===== src/rtl/alu_exec_issue_if.sv =====
// rtl/alu_exec_issue_if.sv - ID-side, ALU-side and write-back signal bundle for alu_exec_issue
// Ports (slave = issue stage view):
//   in_*   : decoded instruction from ID, valid/ready handshake (in_ready driven by stage)
//   fwd_*  : write-back bus used for operand forwarding
//   out_*  : registered operands/control to the ALU, valid/ready handshake (out_ready from ALU)
//   err_illegal : one-cycle pulse after an illegal R-type funct is accepted
interface alu_exec_issue_if #(
    parameter int WIDTH = 48,
    parameter int RADDR = 5
);
    logic             in_valid;
    logic             in_ready;
    logic [1:0]       in_aluop;
    logic [5:0]       in_funct;
    logic [RADDR-1:0] in_rs_addr;
    logic [RADDR-1:0] in_rt_addr;
    logic [RADDR-1:0] in_rd_addr;
    logic [WIDTH-1:0] in_rs_val;
    logic [WIDTH-1:0] in_rt_val;
    logic [WIDTH-1:0] in_imm;
    logic             in_use_imm;
    logic             fwd_valid;
    logic [RADDR-1:0] fwd_addr;
    logic [WIDTH-1:0] fwd_data;
    logic             out_valid;
    logic             out_ready;
    logic [WIDTH-1:0] out_a;
    logic [WIDTH-1:0] out_b;
    logic [3:0]       out_control;
    logic [RADDR-1:0] out_rd_addr;
    logic             err_illegal;

    modport slave (
        input  in_valid, in_aluop, in_funct, in_rs_addr, in_rt_addr, in_rd_addr,
        input  in_rs_val, in_rt_val, in_imm, in_use_imm,
        input  fwd_valid, fwd_addr, fwd_data,
        input  out_ready,
        output in_ready, out_valid, out_a, out_b, out_control, out_rd_addr, err_illegal
    );

    modport master (
        output in_valid, in_aluop, in_funct, in_rs_addr, in_rt_addr, in_rd_addr,
        output in_rs_val, in_rt_val, in_imm, in_use_imm,
        output fwd_valid, fwd_addr, fwd_data,
        output out_ready,
        input  in_ready, out_valid, out_a, out_b, out_control, out_rd_addr, err_illegal
    );
endinterface


===== src/rtl/alu_exec_issue.sv =====
// rtl/alu_exec_issue.sv - execute-issue stage: ALU control decode, operand select, forwarding, 2-entry skid buffer
// Ports:
//   clk  : rising-edge clock
//   rst  : synchronous active-high reset
//   bus  : alu_exec_issue_if.slave (in_* from ID, fwd_* from write-back, out_* to ALU, err_illegal)
// Optional feature: define ALU_ISSUE_FWD_EN to enable write-back forwarding at acceptance and
// snooping of held entries; without it the fwd_* signals are ignored.
module alu_exec_issue #(
    parameter int WIDTH = 48,
    parameter int RADDR = 5
) (
    input logic             clk,
    input logic             rst,
    alu_exec_issue_if.slave bus
);

    typedef struct packed {
        logic [WIDTH-1:0] a;
        logic [WIDTH-1:0] b;
        logic [3:0]       ctrl;
        logic [RADDR-1:0] rd;
`ifdef ALU_ISSUE_FWD_EN
        logic [RADDR-1:0] rs;
        logic [RADDR-1:0] rt;
        logic             b_imm;
`endif
    } entry_t;

    typedef enum logic [1:0] {
        ST_EMPTY,
        ST_ONE,
        ST_TWO
    } state_t;

    state_t state_q, state_d;
    entry_t main_q, main_d;
    entry_t skid_q, skid_d;
    entry_t new_e;
    entry_t main_s;
    entry_t skid_s;
    logic   in_ready_q;
    logic   err_q, err_d;
    logic   main_valid;
    logic   accept;
    logic   xfer;
    logic [4:0] dec;

    // Returns {illegal, control}.
    function automatic logic [4:0] decode(input logic [1:0] aluop, input logic [5:0] funct);
        logic [4:0] r;
        case (aluop)
            2'b00: r = {1'b0, 4'h2};
            2'b01: r = {1'b0, 4'h6};
            2'b11: r = {1'b0, 4'h1};
            default: begin
                case (funct)
                    6'h20:   r = {1'b0, 4'h2};
                    6'h22:   r = {1'b0, 4'h6};
                    6'h24:   r = {1'b0, 4'h0};
                    6'h25:   r = {1'b0, 4'h1};
                    6'h2A:   r = {1'b0, 4'h7};
                    6'h27:   r = {1'b0, 4'hC};
                    default: r = {1'b1, 4'hF};
                endcase
            end
        endcase
        return r;
    endfunction

`ifdef ALU_ISSUE_FWD_EN
    // Apply one write-back to an entry; register 0 and immediate B are never replaced.
    function automatic entry_t snoop(input entry_t e, input logic fv,
                                     input logic [RADDR-1:0] fa, input logic [WIDTH-1:0] fd);
        entry_t r;
        r = e;
        if (fv && (fa == e.rs) && (e.rs != '0)) begin
            r.a = fd;
        end
        if (fv && !e.b_imm && (fa == e.rt) && (e.rt != '0)) begin
            r.b = fd;
        end
        return r;
    endfunction
`endif

    assign main_valid = (state_q != ST_EMPTY);
    assign accept     = bus.in_valid && in_ready_q;
    assign xfer       = main_valid && bus.out_ready;
    assign dec        = decode(bus.in_aluop, bus.in_funct);

    // Candidate entry from ID and forwarded views of the held entries.
    always_comb begin
        new_e      = '0;
        new_e.a    = bus.in_rs_val;
        new_e.b    = bus.in_use_imm ? bus.in_imm : bus.in_rt_val;
        new_e.ctrl = dec[3:0];
        new_e.rd   = bus.in_rd_addr;
        main_s     = main_q;
        skid_s     = skid_q;
`ifdef ALU_ISSUE_FWD_EN
        new_e.rs    = bus.in_rs_addr;
        new_e.rt    = bus.in_rt_addr;
        new_e.b_imm = bus.in_use_imm;
        new_e       = snoop(new_e, bus.fwd_valid, bus.fwd_addr, bus.fwd_data);
        main_s      = snoop(main_q, bus.fwd_valid, bus.fwd_addr, bus.fwd_data);
        skid_s      = snoop(skid_q, bus.fwd_valid, bus.fwd_addr, bus.fwd_data);
`endif
    end

    // Skid-buffer occupancy: ONE with simultaneous accept and transfer refills main directly.
    always_comb begin
        state_d = state_q;
        main_d  = main_s;
        skid_d  = skid_s;
        err_d   = accept && dec[4];
        case (state_q)
            ST_EMPTY: begin
                if (accept) begin
                    main_d  = new_e;
                    state_d = ST_ONE;
                end
            end
            ST_ONE: begin
                if (accept && xfer) begin
                    main_d = new_e;
                end else if (accept) begin
                    skid_d  = new_e;
                    state_d = ST_TWO;
                end else if (xfer) begin
                    state_d = ST_EMPTY;
                end
            end
            ST_TWO: begin
                if (xfer) begin
                    main_d  = skid_s;
                    state_d = ST_ONE;
                end
            end
            default: begin
                state_d = ST_EMPTY;
            end
        endcase
    end

    always_ff @(posedge clk) begin
        if (rst) begin
            state_q    <= ST_EMPTY;
            main_q     <= '0;
            skid_q     <= '0;
            in_ready_q <= 1'b1;
            err_q      <= 1'b0;
        end else begin
            state_q    <= state_d;
            main_q     <= main_d;
            skid_q     <= skid_d;
            // Registered ready: low exactly while both slots are occupied.
            in_ready_q <= (state_d != ST_TWO);
            err_q      <= err_d;
        end
    end

    assign bus.in_ready    = in_ready_q;
    assign bus.out_valid   = main_valid;
    assign bus.out_a       = main_q.a;
    assign bus.out_b       = main_q.b;
    assign bus.out_control = main_q.ctrl;
    assign bus.out_rd_addr = main_q.rd;
    assign bus.err_illegal = err_q;

endmodule

===== src/flat_wrapper.sv =====
// flat-port wrapper written by rule: the top's interface ports become plain ports
module alu_exec_issue_flat 
#(
    parameter int WIDTH = 48,
    parameter int RADDR = 5
)
  (clk, rst, bus_in_valid, bus_in_aluop, bus_in_funct, bus_in_rs_addr, bus_in_rt_addr, bus_in_rd_addr, bus_in_rs_val, bus_in_rt_val, bus_in_imm, bus_in_use_imm, bus_fwd_valid, bus_fwd_addr, bus_fwd_data, bus_out_ready, bus_in_ready, bus_out_valid, bus_out_a, bus_out_b, bus_out_control, bus_out_rd_addr, bus_err_illegal);
  alu_exec_issue_if #(.WIDTH(WIDTH), .RADDR(RADDR)) bus_i ();
  input logic clk;
  input logic rst;
  input wire logic [$bits(bus_i.in_valid)-1:0] bus_in_valid;
  input wire logic [$bits(bus_i.in_aluop)-1:0] bus_in_aluop;
  input wire logic [$bits(bus_i.in_funct)-1:0] bus_in_funct;
  input wire logic [$bits(bus_i.in_rs_addr)-1:0] bus_in_rs_addr;
  input wire logic [$bits(bus_i.in_rt_addr)-1:0] bus_in_rt_addr;
  input wire logic [$bits(bus_i.in_rd_addr)-1:0] bus_in_rd_addr;
  input wire logic [$bits(bus_i.in_rs_val)-1:0] bus_in_rs_val;
  input wire logic [$bits(bus_i.in_rt_val)-1:0] bus_in_rt_val;
  input wire logic [$bits(bus_i.in_imm)-1:0] bus_in_imm;
  input wire logic [$bits(bus_i.in_use_imm)-1:0] bus_in_use_imm;
  input wire logic [$bits(bus_i.fwd_valid)-1:0] bus_fwd_valid;
  input wire logic [$bits(bus_i.fwd_addr)-1:0] bus_fwd_addr;
  input wire logic [$bits(bus_i.fwd_data)-1:0] bus_fwd_data;
  input wire logic [$bits(bus_i.out_ready)-1:0] bus_out_ready;
  output wire logic [$bits(bus_i.in_ready)-1:0] bus_in_ready;
  output wire logic [$bits(bus_i.out_valid)-1:0] bus_out_valid;
  output wire logic [$bits(bus_i.out_a)-1:0] bus_out_a;
  output wire logic [$bits(bus_i.out_b)-1:0] bus_out_b;
  output wire logic [$bits(bus_i.out_control)-1:0] bus_out_control;
  output wire logic [$bits(bus_i.out_rd_addr)-1:0] bus_out_rd_addr;
  output wire logic [$bits(bus_i.err_illegal)-1:0] bus_err_illegal;
  assign bus_i.in_valid = bus_in_valid;
  assign bus_i.in_aluop = bus_in_aluop;
  assign bus_i.in_funct = bus_in_funct;
  assign bus_i.in_rs_addr = bus_in_rs_addr;
  assign bus_i.in_rt_addr = bus_in_rt_addr;
  assign bus_i.in_rd_addr = bus_in_rd_addr;
  assign bus_i.in_rs_val = bus_in_rs_val;
  assign bus_i.in_rt_val = bus_in_rt_val;
  assign bus_i.in_imm = bus_in_imm;
  assign bus_i.in_use_imm = bus_in_use_imm;
  assign bus_i.fwd_valid = bus_fwd_valid;
  assign bus_i.fwd_addr = bus_fwd_addr;
  assign bus_i.fwd_data = bus_fwd_data;
  assign bus_i.out_ready = bus_out_ready;
  assign bus_in_ready = bus_i.in_ready;
  assign bus_out_valid = bus_i.out_valid;
  assign bus_out_a = bus_i.out_a;
  assign bus_out_b = bus_i.out_b;
  assign bus_out_control = bus_i.out_control;
  assign bus_out_rd_addr = bus_i.out_rd_addr;
  assign bus_err_illegal = bus_i.err_illegal;
  alu_exec_issue #(.WIDTH(WIDTH), .RADDR(RADDR)) u_core (.clk(clk), .rst(rst), .bus(bus_i));
endmodule

===== config.mk =====
export PLATFORM = asap7
export DESIGN_NAME = alu_exec_issue_flat
export DESIGN_NICKNAME = d
export VERILOG_FILES = /design/src/rtl/alu_exec_issue_if.sv /design/src/rtl/alu_exec_issue.sv /design/src/flat_wrapper.sv
export SDC_FILE = /design/constraint.sdc
export NUM_CORES = 1
export LEC_CHECK = 0
export ABC_AREA = 1
export ABC_CLOCK_PERIOD_IN_PS = 585
export BUFFER_PORTS_ARGS = -buffer_cell BUFx2_ASAP7_75t_R
export CAP_MARGIN = 20
export CORE_ASPECT_RATIO = 1.4
export CORE_UTILIZATION = 45
export CORNER = WC
export DETAILED_ROUTE_END_ITERATION = 7
export PLACE_DENSITY_LB_ADDON = 0.12
export SYNTH_ARGS = -nofsm -noshare
export SYNTH_HDL_FRONTEND = slang
export SYNTH_SLANG_ARGS = --single-unit

===== constraint.sdc =====
# times in ps, capacitances in fF
create_clock -name clk -period 585 [get_ports clk]
set_clock_uncertainty 10 [all_clocks]
set_input_delay 87.75 -clock clk [delete_from_list [all_inputs] [get_ports clk]]
set_output_delay 87.75 -clock clk [all_outputs]
set_load 0.5 [all_outputs]

== After elaboration in Yosys (flattened, before gate mapping) ==
Index checks and enable logic that the tools add are counted.
Word-level totals
  register bits: 214
  latch bits: 0
  bits in writable memories: 0
  ROM bits: 0
  bits of input ports: 226
  output and inout bits: 108
  logic and storage cells: 49
  memories: 0
Cells by class
  $add $sub $neg: 0
  multiply operators: 0
  div/mod/pow operators: 0
  magnitude comparators: 0
  eq/ne operators: 14
  shifts and indexed selects: 0
  mux-type cells: 13
  bitwise operators: 1
  reduce and logical (&&, ||, !) cells: 10
Operators with widths (count)
  $mux 105: 3
  $pmux 105 s3: 1
  $mux 48: 1
  $eq 6x6->1 const B: 6
  $pmux 5 s6: 1
  $pmux 5 s3: 1
  $mux 2: 5
  $ne 2x1->1 const B: 3
  $pmux 2 s3: 1
  $eq 2x1->1 const B: 2
  $eq 2x2->1 const B: 2
  $logic_and 1x1->1: 4
  $logic_not 2->1: 2
  $reduce_and 4->1: 1
  $reduce_and 3->1: 1
  $reduce_bool 3->1: 1
  $ne 2x2->1 const B: 1
  $reduce_bool 2->1: 1
  $not 1->1: 1

== Logic depth before layout (Yosys ltp) ==
Gate-level depths: netlist (run 1).
  depth in word-level cells: 7
  depth in mapped cells: 9
  mapped depth without buffers: 8

== Worst setup path after synthesis (run 1) ==
No wires, ideal clock.
  path type: register -> register
  start point: reg u_core.state_q[1]
  end point: reg u_core.main_q (netlist bit u_core.bus.out_b[36])
  setup time: 29.1 ps
  arrival time: 348.3 ps
  data required time: 545.9 ps
  setup slack: 197.6 ps
  stages on the path, launching flop included: 8
  buffers on the path: 1
  period minus slack after synthesis: 387.4 ps
  path through: DFFHQNx1 > INVx1 > MAJx2 > AOI21x1 > INVx2 > BUFx6f > AO21x1 > NOR2x2
On the way
  word-level cells in the longest chain between the ends: 5
  elaborated cells on any way between the ends: 12
  classes of those cells: 5 x eq/ne; 1 x mux; 6 x reduce/logical
RTL lines
  from (decl): line alu_exec_issue.sv:35  | state_t state_q, state_d;
  from (signal assigned): line alu_exec_issue.sv:153  | state_q <= state_d;
  $reduce_bool 2->1: line alu_exec_issue.sv:86  | assign main_valid = (state_q != ST_EMPTY);
  $logic_and 1x1->1: line alu_exec_issue.sv:88  | assign xfer = main_valid && bus.out_ready;
  $logic_and 1x1->1: line alu_exec_issue.sv:124  | if (accept && xfer) begin
  $ne 2x1->1 (no source line)
  $reduce_and 4->1 (no source line)
  to (signal assigned): line alu_exec_issue.sv:154  | main_q <= main_d;
  to (decl): line alu_exec_issue.sv:36  | entry_t main_q, main_d;
Several ways; a longest one is shown, not always the timed one.
A chain may end at the register's enable or synchronous reset.

== Worst setup path in the final report (run 1) ==
  start point: reg u_core.state_q[0]
  end point: out bus_out_valid
On the way
  word-level cells in the longest chain between the ends: 1
RTL lines
  $reduce_bool 2->1: line alu_exec_issue.sv:86
  to (decl): line flat_wrapper.sv:26  | output wire logic [$bits(bus_i.out_valid)-1:0] bus_out_valid;
No other way between the ends.

==> flow_metrics.py, run 1 <==
metrics = {
    "global_route": {
        "grt_max_degree": 107,
        "grt_pass1_wl_um": 5700,
        "grt-ovfl-total": 0,
        "grtUsageTotal_pct": 9.84,
        "grt_pass1_vias": 11400,
    },
    "cells_and_area": {
        "final_nets": 1763,
        "area_growth_pct": 13.8,
        "num_antenna_cells": 0,
        "stdcell_area_um2": 182,
        "drive_above_1_share_pct": 36.5,
        "final_core_util_pct": 51.9,
    },
    "timing": {
        "fin_crit_ps": 517,
        "max_clock_freq_ghz": 1.93,
        "setup_viol": 0,
        "tns_ps": 0,
        "min_period_over_period_pct": 88.4,
        "finalHoldViolCount": 0,
        "rsz0062_at_grt": "no",
        "slew_headroom_pct": -8.39,
        "worstMarginPinSlew_ps": 347,
        "drv_slew": 33,
    },
    "setup_path": {
        "critPathRequiredTime_ps": 487,
        "cp-start-kind": "flip-flop",
        "cp_slowest_cell": "DFFHQNx3",
        "crit_start": "u_core.state_q[0]$_SDFF_PP0_",
        "path_class": "flip-flop to output pin",
        "path_cells": "BUFx3, NAND2x1, BUFx2",
        "slowest_delay_ps": 111,
        "rr_startpoint": "u_core.state_q[1]$_SDFF_PP0_",
        "cp.arrival_ps": 419,
        "crit_path_end_kind": "output pin",
        "cp_max_fo": 65,
    },
    "synthesis": {
        "synth_commonest_cells": "INVx1, DFFHQNx1, AO21x1",
        "yosys.area.top_type": "DFFHQNx1",
        "yosysTopAreaCellShare_pct": 39.0,
        "syn_inst": 1338,
        "synth_area_leaders": "DFFHQNx1, AOI21x1, AO21x1",
        "yosysWarningCount": 1,
        "yosys.cell_count.top_type": "INVx1",
        "yosysSeqAreaShare_pct": 39.0,
        "synth.avg_cell_area_um2": 0.120,
        "synth.net_count": 1564,
        "synth.distinct_cells": 21,
        "netlist_area_um2": 160,
        "dominantRegCellSynth": "DFFHQNx1",
        "async_flop_share_pct": 0,
        "yosys_register_bits": 214,
    },
    "cts": {
        "post-cts-setup-buffer-count": 0,
        "insertion_delay_ps": 116,
        "cts_made_buffers": 13,
        "cts-root-buf": "BUFx8",
        "cts.sinks": 214,
        "clk_pin_slew_ps": 31,
        "cts_tree": "done",
        "clockBufferDepth": 3,
        "htreeDepth": 1,
    },
    "route": {
        "drt-m2-wl_um": 1410,
        "wl_per_cell_um": 2.10,
        "m4_length_um": 385,
        "routed_wl_um": 3580,
        "route.m3.wl_um": 1670,
        "drc": 0,
        "num_vias": 11700,
        "antenna_left": 0,
        "via_per_inst": 6.86,
        "first_pass_iters": 4,
        "drt-initial-drc-count": 217,
    },
    "floorplan": {
        "row_count": 82,
        "fp.dieH_um": 24.3,
        "ios": 334,
        "initial_core_util_pct": 45.6,
        "die_x_um": 17.9,
        "fp.coreArea_um2": 351,
        "die-area_um2": 436,
    },
    "place": {
        "gp_congestion": 0.544,
        "place_hpwl_um": 2320,
        "place_area_um2": 177,
        "io_buffer_count": 269,
    },
    "power": {
        "ir_drop_mv": 3.75,
        "powerDensity_nw_per_um2": 4310,
        "p_leak_nw": 2240,
    },
    "outcome": {
        "outcome": "finished with violations",
        "violations": "slew limit",
    },
    "job": {
        "maxCapViolations": 0,
    },
    "hold_path": {
        "hold_path_class": "input port to flip-flop",
        "hp-start": "bus_in_rs_val[9]",
    },
}
==> worst max-delay path, delay by kind of cell (launching register included) <==
family                 cells  cell delay (ps)
buffers and inverters      2              149
DFF                        1              111
and+or+nand+nor            1               42
==> report_power, final <==
group          switching (W)  internal [W]
logic              0.0000806     0.0000785
registers          0.0000128      0.000374
clock network       0.000120      0.000118
==> cells in the final DEF (no fill, tap or decap), drive strengths merged <==
master  instances
OR3            37
AOI21         154
AND3           67
NAND2           8
NOR2           95
BUF           313
OA211          37
INV           255
MAJ             1
OAI21           1
OA21          160
NAND3           4
DFFHQN        214
AO21          194
AND2            3
==> routing by layer <==
metal | share of wire [%] | global-route usage (%)
M7 | 0 | 0
M6 | 0 | 0
M5 | 3.2 | 2.11
M4 | 11 | 3.71
M3 | 47 | 19.6
M2 | 39 | 22.6
==> final cells by class <==
class                   instances  area, µm²
clock buffers                  16       4.13
clock inverters                 5      0.437
fillers                      1970        169
inverters                     250       11.2
multi-input cells             761       76.9
flip-flops and latches        214       62.4
well taps                     164       4.78
repair buffers                297       22.4
==> per-stage QoR <==
step	cells	setup WS, ps	hold slack, ps	power, W
after floorplan	1338	198	64.8	0.000516
after global placement	1682	98.1	66.7	0.000560
after detailed placement	1682	99.5	67.6	0.000560
after CTS	1703	59.4	0.829	0.000791
after global routing	1707	45.1	0.140	0.000809
final	1707	68.0	0.376	0.000786
==> timing repair <==
| action | 4_1_cts | 5_1_grt |
|---|---|---|
| hold buffers | 0 | 4 |
| gates resized for setup | 0 | 0 |
| hold endpoints to repair | 0 | 4 |
==> logic make-up after synthesis <==
logic type	synth area share (%)
buffers and inverters	13.0
adders and majority gates	0.0819
and+or+nand+nor	13.2
DFF	39.0
AOI/OAI and AO/OA	34.8
==> worst paths after layout <==
path	end	cells past startpoint	slack (ps)
hold reg to reg	u_core.skid_q[37]$_SDFFE_PP0P_	1	67
setup reg to reg	u_core.bus.out_a[12]$_SDFFE_PP0P_	6	71
setup / recovery	bus_out_valid	3	68
hold / removal	u_core.skid_q[66]$_SDFFE_PP0P_	2	0.4
==> sequential cells by signal, indices dropped and copies added, names as in the netlist <==
signal and flops:
u_core.bus.out_b 48, u_core.state_q 2, u_core.bus.in_ready 1, u_core.bus.out_a 48, u_core.bus.err_illegal 1, u_core.bus.out_rd_addr 5, u_core.bus.out_control 4, u_core.skid_q 105
No activity file was read; power rests on OpenSTA's default activity.
==> run 2: changes to the inputs <==
--- a/config.mk
+++ b/config.mk
@@ -14,6 +14,7 @@
 export CORNER = WC
 export DETAILED_ROUTE_END_ITERATION = 7
 export PLACE_DENSITY_LB_ADDON = 0.12
+export RECOVER_POWER = 100
 export SYNTH_ARGS = -nofsm -noshare
 export SYNTH_HDL_FRONTEND = slang
 export SYNTH_SLANG_ARGS = --single-unit
==> flow_metrics.py, run 2 (synthesized netlist as in run 1, its figures left out) <==
metrics = {
    "route": {
        "num_vias": 11700,
        "drt-initial-drc-count": 195,
        "m4_length_um": 394,
        "drc": 0,
        "drt-m2-wl_um": 1410,
        "antenna_left": 0,
        "route.m3.wl_um": 1660,
        "routed_wl_um": 3580,
        "first_pass_iters": 4,
        "wl_per_cell_um": 2.10,
        "via_per_inst": 6.86,
    },
    "cells_and_area": {
        "largest_reg_flops": 105,
        "final_nets": 1763,
        "final_common_cell": "BUFx2",
        "num_antenna_cells": 0,
        "n_fill_cell": 1973,
        "area_growth_pct": 13.7,
        "top_register": "u_core.skid_q",
        "drive_above_1_share_pct": 36.4,
        "mostFrequentLayoutCells": "BUFx2, INVx1, DFFHQNx1",
        "final_core_util_pct": 51.8,
    },
    "global_route": {
        "grtUsageTotal_pct": 9.84,
        "grt_max_degree": 107,
        "grt_pass1_vias": 11400,
        "grt_pass1_wl_um": 5700,
        "grt-ovfl-total": 0,
    },
    "cts": {
        "clockBufferDepth": 3,
        "cts_made_buffers": 13,
        "post-cts-setup-buffer-count": 0,
        "post_cts_resized": 0,
        "cts_tree": "done",
        "htreeDepth": 1,
        "clk_pin_slew_ps": 31,
        "cts.sinks": 214,
        "cts_hold_buf": 0,
        "cts-root-buf": "BUFx8",
        "insertion_delay_ps": 116,
    },
    "job": {
        "maxCapViolations": 0,
    },
    "setup_path": {
        "path_cells": "INVx1, NOR2x1, INVx4, BUFx3, AOI21x1, AO21x1, AOI21x1",
        "cp.arrival_ps": 603,
        "slowest_delay_ps": 114,
        "critPathRequiredTime_ps": 658,
        "reg2reg_depth": 7,
        "r2r_end": "u_core.bus.out_a[21]$_SDFFE_PP0P_",
        "regToRegSetupSlack_ps": 54,
        "crit_path_end_kind": "flip-flop",
        "critPathMostFrequentCell": "AOI21x1",
        "path_class": "flip-flop to flip-flop",
        "cp_max_fo": 36,
        "cpLargestDelayFamily": "buffers and inverters",
        "cp_num_buf_inv": 3,
        "rr_startpoint": "u_core.state_q[0]$_SDFF_PP0_",
        "cp-start-kind": "flip-flop",
        "cp_slowest_cell": "BUFx3",
    },
    "hold_path": {
        "min_delay_path_depth": 2,
        "hp-start": "bus_in_rs_val[9]",
        "min_to": "u_core.skid_q[66]$_SDFFE_PP0P_",
        "hold_path_class": "input port to flip-flop",
    },
    "floorplan": {
        "row_count": 82,
        "fp.dieH_um": 24.3,
        "ios": 334,
        "initial_core_util_pct": 45.6,
        "die_x_um": 17.9,
        "die-area_um2": 436,
        "fp.coreArea_um2": 351,
    },
    "power": {
        "power_switching_w": 0.000213,
        "ir_drop_mv": 3.75,
        "p_leak_nw": 2230,
        "p_clk_share_pct": 30.3,
        "power_frac_comb_pct": 20.5,
        "swShare_pct": 27.1,
        "finalPower_w": 0.000786,
        "seqPwrFrac_pct": 49.2,
        "internal_power_w": 0.000571,
        "powerDensity_nw_per_um2": 4320,
    },
    "timing": {
        "tns_ps": 0,
        "setup_viol": 0,
        "slew_headroom_pct": -7.99,
        "fin_crit_ps": 531,
        "finalHoldViolCount": 0,
        "rsz0062_at_grt": "no",
        "max_clock_freq_ghz": 1.88,
        "worstMarginPinSlew_ps": 346,
        "min_period_over_period_pct": 90.7,
        "drv_slew": 32,
        "fin_ws_ps": 54.5,
    },
    "place": {
        "io_buffer_count": 269,
        "place_hpwl_um": 2320,
        "gp_congestion": 0.544,
        "preCtsSetupSlack_ps": 99.5,
    },
    "outcome": {
        "violations": "slew limit",
        "outcome": "finished with violations",
    },
}
run 2: worst max-delay path by stage:
| stage | slack, ps | from | depth (start not counted) | to |
|---|---|---|---|---|
| 2_1_floorplan | 198 | u_core.state_q[1]$_SDFF_PP0_ | 7 | u_core.bus.out_b[36]$_SDFFE_PP0P_ |
| 3_3_place_gp | 98 | u_core.state_q[0]$_SDFF_PP0_ | 6 | u_core.skid_q[89]$_SDFFE_PP0P_ |
| 3_5_place_dp | 100 | bus_in_valid | 8 | u_core.bus.out_b[13]$_SDFFE_PP0P_ |
| 4_1_cts | 59 | u_core.state_q[0]$_SDFF_PP0_ | 3 | bus_out_valid |
| 5_1_grt | 27 | u_core.state_q[0]$_SDFF_PP0_ | 6 | u_core.skid_q[24]$_SDFFE_PP0P_ |
| 6_report | 54 | u_core.state_q[0]$_SDFF_PP0_ | 7 | u_core.bus.out_a[21]$_SDFFE_PP0P_ |
run 2: through the flow:
stage	cell area, µm²	std cells	hold WS (ps)
2_1_floorplan	160	1338	64.8
3_3_place_gp	177	1682	66.7
3_5_place_dp	177	1682	67.6
4_1_cts	182	1703	0.829
5_1_grt	182	1707	0.140
6_report	182	1707	0.246
run 2: power groups by stage:
stage / registers, W / logic [W] / clock network (W)
2_1_floorplan: 0.000396 / 0.000119 / 0
3_3_place_gp: 0.000398 / 0.000162 / 0
3_5_place_dp: 0.000398 / 0.000162 / 0
4_1_cts: 0.000387 / 0.000162 / 0.000241
5_1_grt: 0.000388 / 0.000171 / 0.000250
6_report: 0.000387 / 0.000161 / 0.000238
run 2: per-layer routing:
metal,part of all wire [%],GRT usage (%),vias to the layer above
M6,0,0,0
M4,11,3.71,119
M7,0,0,-
M3,46,19.6,639
M1,-,-,4745
M5,3.2,2.11,0
M2,39,22.6,6208
run 2: cell type report:
cell class | instances | area [µm²] | area share, %
Clock buffer | 16 | 4.13 | 2.27
Clock inverter | 5 | 0.437 | 0.240
Inverter | 250 | 11.1 | 6.11
Multi-Input combinational cell | 761 | 76.9 | 42.2
Sequential cell | 214 | 62.4 | 34.3
Tap cell | 164 | 4.78 | 2.63
Timing Repair Buffer | 297 | 22.3 | 12.2
==> run 3: changes to the inputs <==
--- a/config.mk
+++ b/config.mk
@@ -12,7 +12,9 @@
 export CORE_ASPECT_RATIO = 1.4
 export CORE_UTILIZATION = 45
 export CORNER = WC
+export CTS_CLUSTER_DIAMETER = 8
 export DETAILED_ROUTE_END_ITERATION = 7
+export GPL_TIMING_DRIVEN = 0
 export PLACE_DENSITY_LB_ADDON = 0.12
 export RECOVER_POWER = 100
 export SYNTH_ARGS = -nofsm -noshare
==> flow_metrics.py, run 3 (synthesized netlist as in run 1, its figures left out) <==
metrics = {
    "timing": {
        "fin_ws_ps": 74.4,
        "rsz0062_at_grt": "no",
        "tns_ps": 0,
        "setup_viol": 0,
        "holdWs_ps": 3.75,
        "worstMarginPinSlew_ps": 127,
        "drv_slew": 0,
        "min_period_over_period_pct": 87.3,
        "slew_headroom_pct": 60.2,
        "finalHoldViolCount": 0,
        "max_clock_freq_ghz": 1.96,
        "fin_crit_ps": 511,
    },
    "setup_path": {
        "cp_max_fo": 10,
        "crit_start": "u_core.state_q[1]$_SDFF_PP0_",
        "reg2reg_depth": 7,
        "cp_num_buf_inv": 4,
        "cpLargestDelayFamily": "buffers and inverters",
        "path_class": "flip-flop to flip-flop",
        "crit_path_end": "u_core.bus.out_a[11]$_SDFFE_PP0P_",
        "slowest_delay_ps": 103,
        "worst-path-stages": 7,
        "regToRegSetupSlack_ps": 74,
        "rr_startpoint": "u_core.state_q[1]$_SDFF_PP0_",
        "crit_path_end_kind": "flip-flop",
        "r2r_end": "u_core.bus.out_a[11]$_SDFFE_PP0P_",
        "cp.arrival_ps": 589,
        "cp_slowest_cell": "DFFHQNx1",
        "path_cells": "INVx1, MAJx2, AOI21x1, INVx1, BUFx2, BUFx2, AOI21x1",
        "cp-start-kind": "flip-flop",
        "critPathRequiredTime_ps": 664,
    },
    "route": {
        "via_per_inst": 6.66,
        "routed_wl_um": 3870,
        "num_vias": 12200,
        "highest_layer": "M5",
        "drt-m2-wl_um": 1460,
        "wl_per_cell_um": 2.11,
        "drt-initial-drc-count": 118,
        "route.m3.wl_um": 1940,
        "drc": 0,
        "first_pass_iters": 3,
        "antenna_left": 0,
        "m4_length_um": 348,
    },
    "floorplan": {
        "ios": 334,
        "row_count": 82,
        "die-area_um2": 436,
        "fp.dieH_um": 24.3,
        "die_x_um": 17.9,
        "fp.coreArea_um2": 351,
        "initial_core_util_pct": 45.6,
    },
    "cells_and_area": {
        "top_register": "u_core.skid_q",
        "largest_reg_flops": 105,
        "final_nets": 1889,
        "area_growth_pct": 19.9,
        "num_antenna_cells": 0,
        "drive_above_1_share_pct": 40.8,
        "mostFrequentLayoutCells": "BUFx2, INVx1, DFFHQNx1",
        "final_common_cell": "BUFx2",
        "n_fill_cell": 2047,
    },
    "power": {
        "ir_drop_mv": 3.50,
        "p_leak_nw": 2390,
        "finalPower_w": 0.000830,
        "powerDensity_nw_per_um2": 4320,
    },
    "hold_path": {
        "hold_path_class": "input port to flip-flop",
    },
    "cts": {
        "post-cts-setup-buffer-count": 0,
        "cts_hold_buf": 15,
        "insertion_delay_ps": 115,
        "htreeDepth": 1,
        "cts_tree": "done",
        "cts-root-buf": "BUFx8",
        "cts_made_buffers": 14,
        "post_cts_resized": 0,
        "clockBufferDepth": 3,
        "cts.sinks": 214,
        "clk_pin_slew_ps": 22,
    },
    "place": {
        "gp_congestion": 0.551,
        "io_buffer_count": 267,
        "place_hpwl_um": 3000,
        "preCtsSetupSlack_ps": 127,
    },
    "global_route": {
        "grt_pass1_wl_um": 5970,
        "grtUsageTotal_pct": 10.5,
        "grt_max_degree": 23,
        "grt_pass1_vias": 11700,
        "grt-ovfl-total": 0,
    },
    "outcome": {
        "outcome": "finished, final reports clean",
    },
    "job": {
        "maxCapViolations": 0,
    },
}
## run 3: changes by cell type in the layout (fill, tap and decap cells not counted), sizes merged
cell	previous run	this run
BUF	313	444
INV	255	250
CKINVDC	0	1
## run 3: metrics by stage
stage | utilization, % | cell area (µm²) | std cells
final | 54.6 | 192 | 1834
after detailed placement | 52.5 | 184 | 1769
after floorplan | - | 160 | 1338
after global placement | 52.5 | 184 | 1769
after global routing | 54.6 | 192 | 1834
after CTS | 54.4 | 191 | 1807
## run 3: area by class of cell
class	instances	area, µm²	area share (%)
plain buffers	113	8.68	4.52
well taps	164	4.78	2.49
clock buffers	22	5.42	2.82
repair buffers	309	22.5	11.7
multi-input cells	761	76.9	40.1
inverters	250	10.9	5.69
flip-flops and latches	214	62.4	32.5
clock inverters	1	0.350	0.182
## run 3: where the power goes
| part | total, W | leakage [nW] | internal, W | switching, W |
|---|---|---|---|---|
| combinational | 0.000171 | 1690 | 0.0000845 | 0.0000844 |
| clock | 0.000273 | 117 | 0.000151 | 0.000121 |
| sequential | 0.000387 | 581 | 0.000374 | 0.0000127 |
| total | 0.000830 | 2390 | 0.000610 | 0.000218 |
## run 3: how the worst min path moves through the flow
stage | from | to | depth (start not counted)
finish | bus_in_rs_val[16] | u_core.skid_q[73]$_SDFFE_PP0P_ | 2
global route | bus_in_rs_val[41] | u_core.skid_q[98]$_SDFFE_PP0P_ | 2
CTS | bus_in_rs_val[38] | u_core.skid_q[95]$_SDFFE_PP0P_ | 2
detailed placement | u_core.skid_q[56]$_SDFFE_PP0P_ | u_core.skid_q[56]$_SDFFE_PP0P_ | 1
global placement | u_core.skid_q[24]$_SDFFE_PP0P_ | u_core.skid_q[24]$_SDFFE_PP0P_ | 1
floorplan | u_core.skid_q[56]$_SDFFE_PP0P_ | u_core.skid_q[56]$_SDFFE_PP0P_ | 1
## run 3: routing by layer
| layer | vias up | track usage [%] |
|---|---|---|
| M5 | 0 | 2.32 |
| M4 | 117 | 3.42 |
| M6 | 0 | 0 |
| M2 | 6503 | 22.4 |
| M1 | 4998 | - |
| M3 | 593 | 22.7 |
| M7 | - | 0 |
